<file path="src/rtl/tone_scheduler.sv">
// tone_scheduler: sequences the PWM tone datapath from a small programmable song memory.
//
// Each song entry holds a pitch code and a length. The scheduler steps through the
// entries, giving each note 4B-1 ticks of sound followed by one tick of space
// (B = len + 1 beats). During a space it can grant a one-shot sound effect, which
// plays for 3 ticks plus 1 tick of space before the melody resumes at the next entry.
//
// Ports:
//   clk, rst          system clock, synchronous active-high reset
//   cfg_we/addr/data  song memory write port; data = {code[2:0], len[2:0], reserved[1:0]}
//   start, stop       playback control pulses (stop wins over start)
//   loop              level; restart at entry 0 when the end marker is fetched
//   sfx_req/sfx_code  sound-effect request and its pitch code
//   sfx_ack           one-cycle grant pulse
//   sample_stb        one-cycle strobe every SAMPLE_DIV clocks while busy
//   gate, inc         datapath gate and phase increment for the sounding pitch
//   pos               index of the current song entry
//   busy, done        playback active; one-cycle pulse on a non-loop end
module tone_scheduler #(
    parameter int unsigned SAMPLE_DIV   = 128,
    parameter int unsigned TICK_SAMPLES = 5468,
    parameter int unsigned DEPTH        = 32,
    parameter int unsigned INC_BITS     = 7,
    localparam int unsigned AW          = $clog2(DEPTH)
) (
    input  logic                clk,
    input  logic                rst,
    input  logic                cfg_we,
    input  logic [AW-1:0]       cfg_addr,
    input  logic [7:0]          cfg_data,
    input  logic                start,
    input  logic                stop,
    input  logic                loop,
    input  logic                sfx_req,
    input  logic [2:0]          sfx_code,
    output logic                sfx_ack,
    output logic                sample_stb,
    output logic                gate,
    output logic [INC_BITS-1:0] inc,
    output logic [AW-1:0]       pos,
    output logic                busy,
    output logic                done
);

    localparam int unsigned SW = (SAMPLE_DIV > 1) ? $clog2(SAMPLE_DIV) : 1;
    localparam int unsigned TW = (TICK_SAMPLES > 1) ? $clog2(TICK_SAMPLES) : 1;

    localparam logic [2:0] CodeRest = 3'd6;
    localparam logic [2:0] CodeEnd  = 3'd7;

    typedef enum logic [2:0] {
        StIdle,
        StSound,
        StSpace,
        StSfxSound,
        StSfxSpace
    } state_e;

    state_e        state_q, state_d;
    logic [SW-1:0] samp_q, samp_d;
    logic [TW-1:0] tick_q, tick_d;
    logic [4:0]    cnt_q, cnt_d;     // tick boundaries seen in the current state
    logic [AW-1:0] pos_q, pos_d;
    logic [2:0]    code_q, code_d;   // latched pitch of the playing note or effect
    logic [2:0]    len_q, len_d;
    logic          wrap_q, wrap_d;   // in the extra space after a looped end marker
    logic          done_q, done_d;
    logic          ack_q, ack_d;

    logic [5:0]    mem [DEPTH];      // {code, len}
    logic [AW-1:0] fetch_addr;
    logic [2:0]    fetch_code;
    logic [2:0]    fetch_len;
    logic          sample_end;
    logic          tick_end;
    logic          advance;
    logic          sounding;
    logic          unused_cfg;

    assign unused_cfg = ^cfg_data[1:0];

    function automatic logic [INC_BITS-1:0] pitch_inc(input logic [2:0] code);
        case (code)
            3'd0:    return INC_BITS'(67);
            3'd1:    return INC_BITS'(60);
            3'd2:    return INC_BITS'(50);
            3'd3:    return INC_BITS'(48);
            3'd4:    return INC_BITS'(45);
            3'd5:    return INC_BITS'(40);
            default: return '0;
        endcase
    endfunction

    // Song memory: written at any time, never reset.
    always_ff @(posedge clk) begin
        if (cfg_we) begin
            mem[cfg_addr] <= cfg_data[7:2];
        end
    end

    // From IDLE and from the looped-end space the next entry is always entry 0.
    always_comb begin
        if (state_q == StIdle || wrap_q) begin
            fetch_addr = '0;
        end else begin
            fetch_addr = pos_q + 1'b1;
        end
        fetch_code = mem[fetch_addr][5:3];
        fetch_len  = mem[fetch_addr][2:0];
    end

    assign sample_end = (state_q != StIdle) && (samp_q == SW'(SAMPLE_DIV - 1));
    assign tick_end   = sample_end && (tick_q == TW'(TICK_SAMPLES - 1));

    always_comb begin
        state_d = state_q;
        pos_d   = pos_q;
        code_d  = code_q;
        len_d   = len_q;
        cnt_d   = cnt_q;
        wrap_d  = wrap_q;
        done_d  = 1'b0;
        ack_d   = 1'b0;
        advance = 1'b0;

        case (state_q)
            StIdle: begin
                if (start && !stop) begin
                    pos_d  = '0;
                    wrap_d = 1'b0;
                    cnt_d  = '0;
                    if (fetch_code == CodeEnd) begin
                        done_d = 1'b1;
                    end else begin
                        state_d = StSound;
                        code_d  = fetch_code;
                        len_d   = fetch_len;
                    end
                end
            end
            StSound: begin
                // Last sounding tick is number 4*len+2 (4B-1 ticks in total).
                if (tick_end) begin
                    if (cnt_q == {len_q, 2'b10}) begin
                        state_d = StSpace;
                        cnt_d   = '0;
                    end else begin
                        cnt_d = cnt_q + 1'b1;
                    end
                end
            end
            StSpace: begin
                // The looped-end space belongs to no note, so it never grants an effect.
                if (tick_end) begin
                    if (sfx_req && !wrap_q) begin
                        ack_d   = 1'b1;
                        state_d = StSfxSound;
                        code_d  = sfx_code;
                        cnt_d   = '0;
                    end else begin
                        advance = 1'b1;
                    end
                end
            end
            StSfxSound: begin
                if (tick_end) begin
                    if (cnt_q == 5'd2) begin
                        state_d = StSfxSpace;
                        cnt_d   = '0;
                    end else begin
                        cnt_d = cnt_q + 1'b1;
                    end
                end
            end
            StSfxSpace: begin
                if (tick_end) begin
                    advance = 1'b1;
                end
            end
            default: begin
                state_d = StIdle;
            end
        endcase

        if (advance) begin
            pos_d  = fetch_addr;
            wrap_d = 1'b0;
            cnt_d  = '0;
            if (fetch_code == CodeEnd) begin
                if (loop) begin
                    pos_d   = '0;
                    wrap_d  = 1'b1;
                    state_d = StSpace;
                end else begin
                    done_d  = 1'b1;
                    state_d = StIdle;
                end
            end else begin
                state_d = StSound;
                code_d  = fetch_code;
                len_d   = fetch_len;
            end
        end

        if (stop && state_q != StIdle) begin
            state_d = StIdle;
            done_d  = 1'b0;
            ack_d   = 1'b0;
            wrap_d  = 1'b0;
            cnt_d   = '0;
        end
    end

    // Sample and tick counters run only while playing; zeroed on start and on return to IDLE.
    always_comb begin
        samp_d = samp_q;
        tick_d = tick_q;
        if (state_q == StIdle || state_d == StIdle) begin
            samp_d = '0;
            tick_d = '0;
        end else if (sample_end) begin
            samp_d = '0;
            tick_d = tick_end ? '0 : tick_q + 1'b1;
        end else begin
            samp_d = samp_q + 1'b1;
        end
    end

    always_ff @(posedge clk) begin
        if (rst) begin
            state_q <= StIdle;
            samp_q  <= '0;
            tick_q  <= '0;
            cnt_q   <= '0;
            pos_q   <= '0;
            code_q  <= '0;
            len_q   <= '0;
            wrap_q  <= 1'b0;
            done_q  <= 1'b0;
            ack_q   <= 1'b0;
        end else begin
            state_q <= state_d;
            samp_q  <= samp_d;
            tick_q  <= tick_d;
            cnt_q   <= cnt_d;
            pos_q   <= pos_d;
            code_q  <= code_d;
            len_q   <= len_d;
            wrap_q  <= wrap_d;
            done_q  <= done_d;
            ack_q   <= ack_d;
        end
    end

    // Rests (code 6) and silent effect codes (6, 7) keep the gate low and the increment zero.
    assign sounding = (state_q == StSound || state_q == StSfxSound) && (code_q < CodeRest);

    assign gate       = sounding;
    assign inc        = sounding ? pitch_inc(code_q) : '0;
    assign pos        = pos_q;
    assign busy       = (state_q != StIdle);
    assign done       = done_q;
    assign sfx_ack    = ack_q;
    assign sample_stb = sample_end;

endmodule
</file>
<file path="config.mk">
export PLATFORM = ihp-sg13g2
export DESIGN_NAME = tone_scheduler
export DESIGN_NICKNAME = d
export VERILOG_FILES = /design/src/rtl/tone_scheduler.sv
export SDC_FILE = /design/constraint.sdc
export NUM_CORES = 1
export LEC_CHECK = 0
export ABC_CLOCK_PERIOD_IN_PS = 2800
export BUFFER_PORTS_ARGS = -buffer_cell sg13g2_buf_1
export CAP_MARGIN = 5
export CORE_MARGIN = 20
export CORE_UTILIZATION = 55
export CTS_BUF_LIST = sg13g2_buf_16
export DETAILED_ROUTE_END_ITERATION = 10
export MAX_ROUTING_LAYER = Metal4
export PLACE_DENSITY = 0.73
export REMOVE_ABC_BUFFERS = 1
export SLEW_MARGIN = 20
export SYNTH_ARGS = -nofsm -noshare
export SYNTH_HDL_FRONTEND = slang
export SYNTH_SLANG_ARGS = --single-unit
</file>
<file path="constraint.sdc">
create_clock -name clk -period 2.8 [get_ports clk]
set_input_delay 0.56 -clock clk [delete_from_list [all_inputs] [get_ports clk]]
set_output_delay 0.56 -clock clk [all_outputs]
set_load 0.05 [all_outputs]
</file>
# == Word-level counts from Yosys, hierarchy flattened ==
# Memories as Yosys holds them, arrays and structs flattened.
# Index checks and enable logic that the tools add are counted.
# totals
regBits,42
ram_bits,192
in_bits,23
output_inout_bits,17
wordCells,121
memories,1
# mem_list
memory,depth,word_bits,read_ports,rd_clocked_by_memory_dff,write_ports,line_no,source
mem,32,6,1,0,1,70,logic [5:0] mem [DEPTH];
# op_classes
addsub,4
n_lt_le_gt_ge,1
n_eq_ne,19
muxes,59
bitwise,2
n_reduce_logical,25
# op_table
op,count
two-way mux 3 bit,22
two-way mux 5 bit,12
one-hot mux 7 bit (6 select lines),1
one-hot mux 5 bit (4 select lines),1
two-way mux 1 bit,17
one-hot mux 3 bit (5 select lines),1
"adder 13 x 1 -> 13 bit, second input constant",1
"== test 13 bit, second input constant",1
two-way mux 13 bit,1
"== test 3 x 2 -> 1 bit, second input constant",4
"== test 3 bit, second input constant",4
"adder 5 x 1 -> 5 bit, second input constant",2
zero test 3 bit,3
"!= test 2 bit, second input constant",4
"adder 7 x 1 -> 7 bit, second input constant",1
"== test 7 bit, second input constant",1
two-way mux 7 bit,1
"== test 3 x 1 -> 1 bit, second input constant",2
logical AND 1 bit,6
one-hot mux 3 bit (2 select lines),1
AND reduction 6 bit,1
OR reduction 3 bit,2
"== test 5 x 2 -> 1 bit, second input constant",1
== test 5 bit,1
13 further kinds,19

# == Longest topological paths before layout ==
# Gate-level depths: netlist of run 1.
# An unclocked memory read counts as a cell.
# depth
word_depth,13
ltp_mapped,16
depth_no_buf,10

# == Least setup slack after synthesis of run 1 ==
# Ideal clock, no wire load.
# synth_path
path_type,register to register
startpoint,register pos_q[1] (netlist: pos[1])
endpoint,register samp_q[6]
setup_ns,0.129
t_arrival_ns,2.125
required_time_ns,2.671
slack_ns,0.546
stages_incl_launch_ff,13
path_buffers,3
period_less_slack_ns,2.254
path_cell_list,dfrbpq_1 buf_16 nand4_1 xnor2_1 nand2_2 a21oi_1 nand4_1 a22oi_1 buf_4 nand3_1 a221oi_1 buf_8 nor3_2
# synth_between
elab_chain_len,12
elab_cells_between_ends,13
classes_between,1 x add/sub; 1 x eq/ne; 7 x mux; 3 x reduce/logical; 1 x memory
# synth_lines
item,line_no,source
"start, declared",63,"logic [AW-1:0] pos_q, pos_d;"
"start signal, assigned",246,pos_q <= pos_d;
adder 5 x 1 -> 5 bit *,106,fetch_addr = pos_q + 1'b1;
two-way mux 5 bit *,103,if (state_q == StIdle || wrap_q) begin
memory read (32 x 6 bit) *,n/a,
== test 3 bit *,"132, 189",
two-way mux 3 bit,132,if (fetch_code == CodeEnd) begin
two-way mux 3 bit,128,if (start && !stop) begin
one-hot mux 3 bit (5 select lines),126,case (state_q)
two-way mux 3 bit *,185,if (advance) begin
two-way mux 3 bit *,205,if (stop && state_q != StIdle) begin
zero test 3 bit *,218,if (state_q == StIdle || state_d == StIdle) begin
logical OR 1 bit *,218,
OR reduction 3 bit (no source line) *,n/a,
"end signal, assigned",243,samp_q <= samp_d;
"end, declared",60,"logic [SW-1:0] samp_q, samp_d;"
# Every way passes the cells marked *; elsewhere a longest branch is shown, timed or not.
# A chain may end at the register's enable or synchronous reset.

# == Worst setup path in the final report of run 1 ==
# layout_path
startpoint,register pos_q[1] (netlist: pos[1])
endpoint,register tick_q[10]
# layout_between
elab_chain_len,12
elab_cells_between_ends,13
classes_between,1 x add/sub; 1 x eq/ne; 7 x mux; 3 x reduce/logical; 1 x memory
# layout_lines
item,line_no,source
adder 5 x 1 -> 5 bit *,106,
two-way mux 5 bit *,103,
memory read (32 x 6 bit) *,n/a,
== test 3 bit *,"132, 189",
two-way mux 3 bit,132,
two-way mux 3 bit,128,
one-hot mux 3 bit (5 select lines),126,
two-way mux 3 bit *,185,
two-way mux 3 bit *,205,
zero test 3 bit *,218,
logical OR 1 bit *,218,
OR reduction 2 bit (no source line) *,n/a,
"end signal, assigned",244,tick_q <= tick_d;
"end, declared",61,"logic [TW-1:0] tick_q, tick_d;"
# Marks and branches as above.

==> metrics, run 1 <==
Worst R2R Path Depth=12; Pre-Repair DR Iteration Count=5; clock-pin slew on the worst setup and hold paths=0.02 ns; Vias/cell=6.41; Inst Count DP=1409; worst vdd ir=7.62 mV; Detail Route Metal4 WL=2.16 mm; Worst Hold Path EP=mem[27][1]; Critical Path Fanout Max=8; Crit. Startpoint=pos[1]; final hold viol count=0; number of global-route vias before repair=9424; max-fanout violation count=0; Startpoint Class=flip-flop; fmax=0.380 GHz; PwrDens=362 nW/um^2; Yosys warnings=1; final hold slack=0.310 ns; largest net degree at the start of global routing=9; Setup violations, final=0; CTS tree=built; slowest stage delay, CP=0.30 ns; nets@finish=1474; post-synth cell types=38; final WL=44.4 mm; slew margin rel.=78.6%; Metal2 Wirelength=22.6 mm; required time of the critical path=2.93 ns; post-route insts no fill=1452; H-tree depth=3; antenna cells=0; final cycle utilization of the critical path=94.1%; # port buffers=37; P&R area growth vs syn=17.1%; Max Cap Viol=0; Hold Crit Depth=2; r2r endpoint=tick_q[10]; Seq cells post-synth=234; sequential-to-total area share from yosys stat=51.7%; critical path, cell by cell=buf_1 > buf_1 > nor2b_1 > a221oi_1 > and3_1 > a221oi_1 > a22oi_1 > nand3_1 > a221oi_1 > buf_1 > buf_1 > nor3_2; critical path type=flip-flop to flip-flop; Lkg Pwr=997 nW; Initial Util=56.3%; Num CTS Buffers=39; num ports=40; drt first-iter violations=551; critical path arrival=2.76 ns; Die Ht=241 um; hold crit path type=flip-flop to flip-flop; Total GRT Usage=13.9%; hpwl dp=34.1 mm; R2R setup slack=0.17 ns; GP Congestion=0.701; outcome=completed; total core area=39400 sq um; crit path max-delay cell type=a221oi_1; Crit. End Element=flip-flop; Rows=52; Tmin final=2.63 ns; die width=241 um; syn_area_per_cell=19.7 sq um; Clock Path Buffers=3; most frequent cells in the layout=dfrbpq_1 (234), tiehi (234), mux2_1 (213), buf_1 (143), o21ai_1 (82); first-pass GRT wire length=67.8 mm; Skew-Pair Late Insertion Delay=0.25 ns; CP dominant cell by count=buf_1; Tapcells=0; WL Metal3=19.7 mm; Setup Skew=0.00549 ns; GRT overflow=0; die area=58000 sq um; initial antenna violation count=0; DRC=0; CTS Root Cell=buf_16; hold_buf cts=0; synthesized instance count=1125; via count=9309; worst slew pin tran=0.538 ns; Syn Std Cell Area=22200 sq um; RR Startpoint=pos[1]; fraction of layout cells with a size suffix above 1=5.37%; Buf+Inv Stages, Crit Path=4; critical hold path startpoint=mem[27][1]; fill cell count=1874; CTS sink cnt=234; Pins Over Slew Limit=0; post-route ant nets=0; cell family with most CP delay=buffers and inverters; drt wl/cell=30.6 um
## cells by family (layout without fill, tap and decap cells)
logic type / Yosys count / count (layout) / share of synthesized area (%)
buffers and inverters: 118 / 212 / 4.64
muxes: 223 / 223 / 19.1
xor gates and xnor gates: 32 / 32 / 2.09
DFF: 234 / 234 / 51.7
AOI/OAI and AO/OA: 165 / 165 / 7.49
and+or+nand+nor: 352 / 352 / 14.9
other: 1 / 234 / 0.0327
## state kept, by name, indices dropped and copies added (netlist names), 3 cells and up
name and count:
len_q 3, code_q 3, pos 5, tick_q 13
samp_q 7, cnt_q 5, mem 192, state_q 3
## worst min-delay path: stages (launching register included)
cell	delay (ns)
dfrbpq_1	0.17
inv_1	0.05
o21ai_1	0.06
## power breakdown
part           total [W]  switching (W)  internal (W)
Combinational   0.000770       0.000362      0.000408
Sequential       0.00543       0.000197       0.00523
Clock            0.00321        0.00103       0.00218
Total            0.00941        0.00158       0.00782
## cell type report
| cell class | count | area (sq um) | share of cell area [%] |
|---|---|---|---|
| Timing Repair Buffer | 148 | 1090 | 4.19 |
| Tie cell | 234 | 1700 | 6.54 |
| Sequential cell | 234 | 11500 | 44.1 |
| Multi-Input combinational cell | 772 | 9700 | 37.3 |
| Clock buffer | 42 | 1910 | 7.33 |
| Inverter | 22 | 125 | 0.482 |
## metrics by stage
stage                     worst slack [ns]  instance area [sq um]  util [%]  setup TNS, ns  power, W
after floorplan                      -1.82                  23000         -         -45.61   0.00594
after global placement               0.177                  24100      61.0              0   0.00618
after detailed placement             0.144                  24100      61.0              0   0.00621
after CTS                            0.126                  26000      65.8              0   0.00942
after global routing              -0.00253                  26000      65.9       -0.00539   0.00966
final                                0.165                  26000      65.9              0   0.00941
## worst max path at each step
stage | to | slack [ns] | depth (start not counted)
CTS | tick_q[10] | 0.13 | 12
detailed placement | tick_q[10] | 0.14 | 12
global route | tick_q[6] | -0.003 | 13
finish | tick_q[10] | 0.17 | 12
global placement | tick_q[10] | 0.18 | 13
floorplan | samp_q[1] | -1.82 | 9
## cells in the mapped netlist (all sizes together)
master    n  area share (%)
inv      22            0.56
mux2    213              17
tiehi     1           0.033
nand4    18            0.88
buf      96             4.1
and4      5            0.33
nand2    56             1.9
dfrbpq  234              52
xnor2    16             1.0
a22oi    14            0.68
a21o      4            0.23
or3       5            0.29
a21oi    43             1.8
and3      7            0.40
or4       3            0.20
nor3     48             2.5
and2     18            0.74
a221oi   22             1.4
nor2b    25             1.0
xor2     16             1.0
nand2b   30             1.2
nand3    33             1.3
nor2     74             2.5
or2       4            0.16
nor4     17            0.93
mux4     10             1.7
nand3b    9            0.52
o21ai    82             3.4
## routing by layer
metal | GRT usage, % | part of all wire (%) | vias to the layer above
Metal1 | - | - | 4612
Metal2 | 25.1 | 51 | 4378
Metal3 | 15.8 | 44 | 319
Metal4 | 0.390 | 4.9 | 0
Metal5 | - | 0 | -
## repair_timing
action,in CTS,in global routing
setup buffers,0,1
resized for setup,0,3
endpoints found under the hold margin,0,0
setup endpoints to repair,0,18
No activity file was read; power rests on OpenSTA's default activity.
==> run 2, diff against run 1 <==
Settings changed: MAX_ROUTING_LAYER Metal4 to default, SETUP_SLACK_MARGIN from default to 0.3.
==> run 2 against run 1 <==
Compared with the run above:
- power about the same
- register-to-register slack improved by 0.25 ns
- first-iteration DRC count grew 5.1%
- clock-buffer cell count is the same
- worst setup slack better by 0.25 ns
- final area is 0.59% higher
==> metrics, run 2 (same netlist as run 1, synthesis figures left out) <==
slew margin rel.=78.2% (was 78.6%); Num CTS Buffers=39 (unchanged); area of the multi-input gates=9720 sq um (was 9700 sq um); fmax=0.419 GHz (was 0.380 GHz); Vias/cell=6.37 (was 6.41); drt first-iter violations=579 (was 551); max-fanout violation count=0 (unchanged); Final Util=66.3% (was 65.9%); RR Startpoint=pos[1] (unchanged); Lkg Pwr=988 nW (was 997 nW); r2r endpoint=tick_q[5] (was tick_q[10]); Tapcells=0 (unchanged); final WL=44.6 mm (was 44.4 mm); hold_buf cts=0 (unchanged); final hold viol count=0 (unchanged); CTS sink cnt=234 (unchanged); Clock Path Buffers=3 (unchanged); Register Area=11500 sq um (unchanged); die area=58000 sq um (unchanged); Setup violations, final=0 (unchanged); nets@finish=1486 (was 1474); PwrDens=360 nW/um^2 (was 362 nW/um^2); initial antenna violation count=0 (unchanged); post-route ant nets=0 (unchanged); clock-pin slew on the worst setup and hold paths=0.02 ns (about the same); # port buffers=37 (unchanged); Worst R2R Path Depth=12 (unchanged); Max Cap Viol=0 (unchanged); worst slew pin tran=0.546 ns (was 0.538 ns); Pre-Repair DR Iteration Count=5 (unchanged); Hold Crit Depth=2 (unchanged); hpwl dp=34.1 mm (unchanged); Die Ht=241 um (unchanged); final cycle utilization of the critical path=85.2% (was 94.1%); critical path arrival=2.51 ns (was 2.76 ns); critical hold path startpoint=mem[16][4] (was mem[27][1]); Pins Over Slew Limit=0 (unchanged); outcome=completed (unchanged); Detail Route Metal4 WL=2.48 mm (was 2.16 mm); Top Registers=mem (192), tick_q (13), samp_q (7) (unchanged); critical path type=flip-flop to flip-flop (unchanged); GRT overflow=0 (unchanged); Setup Skew=0.00673 ns (was 0.00549 ns); max reg flops=192 (unchanged); P&R area growth vs syn=17.8% (was 17.1%); GP Congestion=0.562 (was 0.701); DRC=0 (unchanged); antenna cells=0 (unchanged); most frequent cells in the layout=dfrbpq_1 (234), tiehi (234), mux2_1 (213), buf_1 (135), o21ai_1 (82) (was dfrbpq_1 (234), tiehi (234), mux2_1 (213), buf_1 (143), o21ai_1 (82)); Metal2 Wirelength=22.4 mm (was 22.6 mm); Top reg by flops=mem (unchanged); first-pass GRT wire length=67.8 mm (unchanged); Worst Hold Path EP=mem[16][4] (was mem[27][1]); Inst Count DP=1409 (unchanged); Total GRT Usage=10.1% (was 13.9%); top sig layer=Metal5 (was Metal4); Initial Util=56.3% (unchanged); CTS tree=built (unchanged); Crit. End Element=flip-flop (unchanged); num ports=40 (unchanged); CTS Root Cell=buf_16 (unchanged); drt wl/cell=30.4 um (was 30.6 um); via count=9322 (was 9309); fill cell count=1866 (was 1874); hold crit path type=flip-flop to flip-flop (unchanged); H-tree depth=3 (unchanged); Startpoint Class=flip-flop (unchanged); total core area=39400 sq um (unchanged); largest net degree at the start of global routing=9 (unchanged); unrepaired setup endpoints after global routing=no; WL Metal3=19.6 mm (was 19.7 mm); Critical Path Fanout Max=8 (unchanged); number of global-route vias before repair=9386 (was 9424); worst vdd ir=8.37 mV (was 7.62 mV); R2R setup slack=0.41 ns (was 0.17 ns); die width=241 um (unchanged); Skew-Pair Late Insertion Delay=0.25 ns (about the same); fraction of layout cells with a size suffix above 1=7.04% (was 5.37%); Tmin final=2.39 ns (was 2.63 ns); Rows=52 (unchanged); post-route insts no fill=1464 (was 1452); required time of the critical path=2.93 ns (about the same)
run 2: changes by cell type in the layout (fill, tap and decap cells not counted), sizes merged:
cell,change
buf,+12
run 2: worst max-delay path by stage:
stage                from         end  cells after the start
6_report           pos[1]   tick_q[5]                     12
5_1_grt            pos[0]   tick_q[9]                     14
4_1_cts            pos[2]   samp_q[4]                     14
3_5_place_dp   state_q[1]  tick_q[10]                     12
3_3_place_gp   state_q[1]  tick_q[10]                     13
2_1_floorplan      pos[2]   samp_q[1]                      9
run 2: routing by layer:
metal | global-route usage (%) | vias to the layer above
Metal1 | - | 4638
Metal3 | 15.8 | 344
Metal2 | 25.1 | 4332
Metal4 | 0.390 | 8
Metal5 | 0 | -
run 2: critical path, stage by stage, from the launching register on:
cell and delay (ns):
dfrbpq_1 0.28, nand4_1 0.20, xnor2_1 0.25, nand2_2 0.19, buf_1 0.16, a221oi_1 0.17, a221oi_1 0.14, a21oi_2 0.16
nand3_1 0.14, a221oi_1 0.21, buf_2 0.15, buf_2 0.15, nor3_2 0.06
run 2: layout make-up:
cell class                      count  area share (%)
Timing Repair Buffer              160            4.68
Sequential cell                   234            43.9
Clock buffer                       42            7.29
Inverter                           22           0.479
Multi-Input combinational cell    772            37.2
Tie cell                          234            6.50
run 2: through the flow:
| step | total power [W] | setup WS, ns | area [sq um] | hold WS, ns | setup TNS [ns] |
|---|---|---|---|---|---|
| 6_report | 0.00942 | 0.414 | 26100 | 0.312 | 0 |
| 5_1_grt | 0.00967 | 0.271 | 26100 | 0.322 | 0 |
| 4_1_cts | 0.00942 | 0.311 | 26000 | 0.308 | 0 |
| 3_5_place_dp | 0.00621 | 0.144 | 24100 | 0.297 | 0 |
| 3_3_place_gp | 0.00618 | 0.177 | 24100 | 0.293 | 0 |
| 2_1_floorplan | 0.00594 | -1.82 | 23000 | 0.277 | -45.61 |
run 2: power breakdown:
group          switching, W  internal, W
combinational      0.000363     0.000413
clock               0.00103      0.00218
sequential         0.000196      0.00523
run 2: what timing repair did:
item	in CTS	in global routing
setup buffers	3	10
setup endpoints to repair	18	33
gates resized for setup	10	18
pin swaps	3	8
gates cloned	0	0
==> run 3, diff against run 2 <==
Settings changed: CTS_BUF_LIST sg13g2_buf_16 to default, GPL_ROUTABILITY_DRIVEN from default to 0.
==> run 3 against run 2 <==
Compared with the run above:
- global-route usage barely moved
- clock power fell by 8.4%
- non-clock buffer count fell by 1
- first-iteration DRC count fell by 10%
- maximum frequency fell by 1.0%
- final cell count barely moved
- critical path depth rose by 1
- clock skew rose by 0.0011 ns
- routed wire length fell by 0.47%
- final area fell by 0.75%
- critical endpoint unchanged
==> metrics, run 3 (same netlist as run 1, synthesis figures left out) <==
final WL=44.3 mm (was 44.6 mm); Num CTS Buffers=39 (unchanged); Setup violations, final=0 (unchanged); slowest stage delay, CP=0.28 ns (about the same); CTS sink cnt=234 (unchanged); final hold viol count=0 (unchanged); first-pass GRT wire length=67.3 mm (was 67.8 mm); hold crit path type=flip-flop to flip-flop (unchanged); via count=9304 (was 9322); Buf+Inv Stages, Crit Path=4 (was 3); Total GRT Usage=10.0% (was 10.1%); Max Cap Viol=0 (unchanged); hold_buf cts=0 (unchanged); Tot Pwr=0.00914 W (was 0.00942 W); Worst R2R Path Depth=13 (was 12); slew margin rel.=78.1% (was 78.2%); outcome=completed (unchanged); fill cell count=1887 (was 1866); unrepaired setup endpoints after global routing=no (unchanged); Final Util=65.8% (was 66.3%); Detail Route Metal4 WL=2.18 mm (was 2.48 mm); cell family with most CP delay=buffers and inverters (was compound AO/OA/AOI/OAI gates); total core area=39400 sq um (unchanged); required time of the critical path=2.96 ns (was 2.93 ns); fmax=0.415 GHz (was 0.419 GHz); PnR worst setup slack=0.389 ns (was 0.414 ns); DRC=0 (unchanged); die width=241 um (unchanged); max-fanout violation count=0 (unchanged); Area after DPL=24100 sq um (unchanged); Rows=52 (unchanged); Die Ht=241 um (unchanged); nets@finish=1485 (was 1486); drt wl/cell=30.3 um (was 30.4 um); Tapcells=0 (unchanged); P&R area growth vs syn=16.9% (was 17.8%); hpwl dp=34.1 mm (unchanged); Initial Util=56.3% (unchanged); Skew-Pair Late Insertion Delay=0.29 ns (was 0.25 ns); Top reg by flops=mem (unchanged); initial antenna violation count=0 (unchanged); critical path type=flip-flop to flip-flop (unchanged); Pre-Repair DR Iteration Count=5 (unchanged); Top Registers=mem (192), tick_q (13), samp_q (7) (unchanged); CTS tree=built (unchanged); number of global-route vias before repair=9355 (was 9386); post-route cell area=25900 sq um (was 26100 sq um); antenna cells=0 (unchanged); H-tree depth=3 (unchanged); num ports=40 (unchanged); Vias/cell=6.36 (was 6.37); final cycle utilization of the critical path=86.1% (was 85.2%); worst slew pin tran=0.549 ns (was 0.546 ns); Startpoint Class=flip-flop (unchanged); Metal2 Wirelength=22.6 mm (was 22.4 mm); max reg flops=192 (unchanged); critical path arrival=2.57 ns (was 2.51 ns); die area=58000 sq um (unchanged); largest net degree at the start of global routing=9 (unchanged); Hold Crit Depth=2 (unchanged); DP Worst Slack=0.144 ns (unchanged); critical path, cell by cell=nand4_1 > xnor2_1 > buf_1 > a221oi_1 > and3_1 > a221oi_1 > a22oi_1 > buf_2 > nand3_1 > a221oi_1 > buf_2 > buf_2 > nor3_2 (was nand4_1 > xnor2_1 > nand2_2 > buf_1 > a221oi_1 > a221oi_1 > a21oi_2 > nand3_1 > a221oi_1 > buf_2 > buf_2 > nor3_2); worst vdd ir=10.4 mV (was 8.37 mV); fraction of layout cells with a size suffix above 1=6.97% (was 7.04%); GRT overflow=0 (unchanged); crit path max-delay cell type=dfrbpq_1 (unchanged); Critical Path Stages=13 (was 12); drt first-iter violations=521 (was 579); # port buffers=37 (unchanged); PwrDens=353 nW/um^2 (was 360 nW/um^2); Setup Skew=0.00788 ns (was 0.00673 ns); most frequent cells in the layout=dfrbpq_1 (234), tiehi (234), mux2_1 (213), buf_1 (135), o21ai_1 (82) (unchanged); WL Metal3=19.5 mm (was 19.6 mm); clock-pin slew on the worst setup and hold paths=0.03 ns (was 0.02 ns); Fin Setup TNS=0 ns (unchanged); Critical Path Fanout Max=8 (unchanged); Pins Over Slew Limit=0 (unchanged); CTS Root Cell=buf_8 (was buf_16); Clock Path Buffers=3 (unchanged); Lkg Pwr=993 nW (was 988 nW); post-route ant nets=0 (unchanged); Crit. End Element=flip-flop (unchanged); Tmin final=2.41 ns (was 2.39 ns)
[run 3: tightest hold or removal path: stages, from the launching register on]
cell and delay [ns]:
dfrbpq_1 0.16, inv_1 0.04, o21ai_1 0.06
[run 3: worst paths after layout]
path,startpoint,endpoint,slack [ns]
setup / recovery,pos[1],tick_q[5],0.39
hold / removal,mem[16][4],mem[16][4],0.30
setup reg to reg,pos[1],tick_q[5],0.39
hold reg to reg,mem[16][4],mem[16][4],0.30
[run 3: timing repair]
item                       in CTS  in global routing
setup endpoints to repair      18                 33
pin swaps                       3                  7
hold endpoints to repair        0                  0
gates resized for setup        10                 15
setup buffers                   3                  9
[run 3: routing by layer]
layer	part of all wire (%)	GRT usage (%)	vias up
Metal5	0.19	0	-
Metal4	4.9	0.353	8
Metal3	44	15.6	324
Metal2	51	25.2	4337
Metal1	-	-	4635
[run 3: power breakdown]
| part | internal (W) | switching (W) |
|---|---|---|
| clock network | 0.00194 | 0.000991 |
| registers | 0.00523 | 0.000195 |
| logic | 0.000413 | 0.000364 |
| total | 0.00759 | 0.00155 |
[run 3: final cells by class]
cell class	instances	area, sq um	share of cell area [%]
Inverter	22	125	0.483
Clock buffer	42	1710	6.59
Sequential cell	234	11500	44.2
Multi-Input combinational cell	772	9720	37.5
Timing Repair Buffer	159	1220	4.72
Tie cell	234	1700	6.55
[run 3: per-stage QoR]
| stage | std cells | hold WS, ns |
|---|---|---|
| 2_1_floorplan | 1262 | 0.277 |
| 3_3_place_gp | 1409 | 0.293 |
| 3_5_place_dp | 1409 | 0.297 |
| 4_1_cts | 1454 | 0.306 |
| 5_1_grt | 1463 | 0.320 |
| 6_report | 1463 | 0.303 |
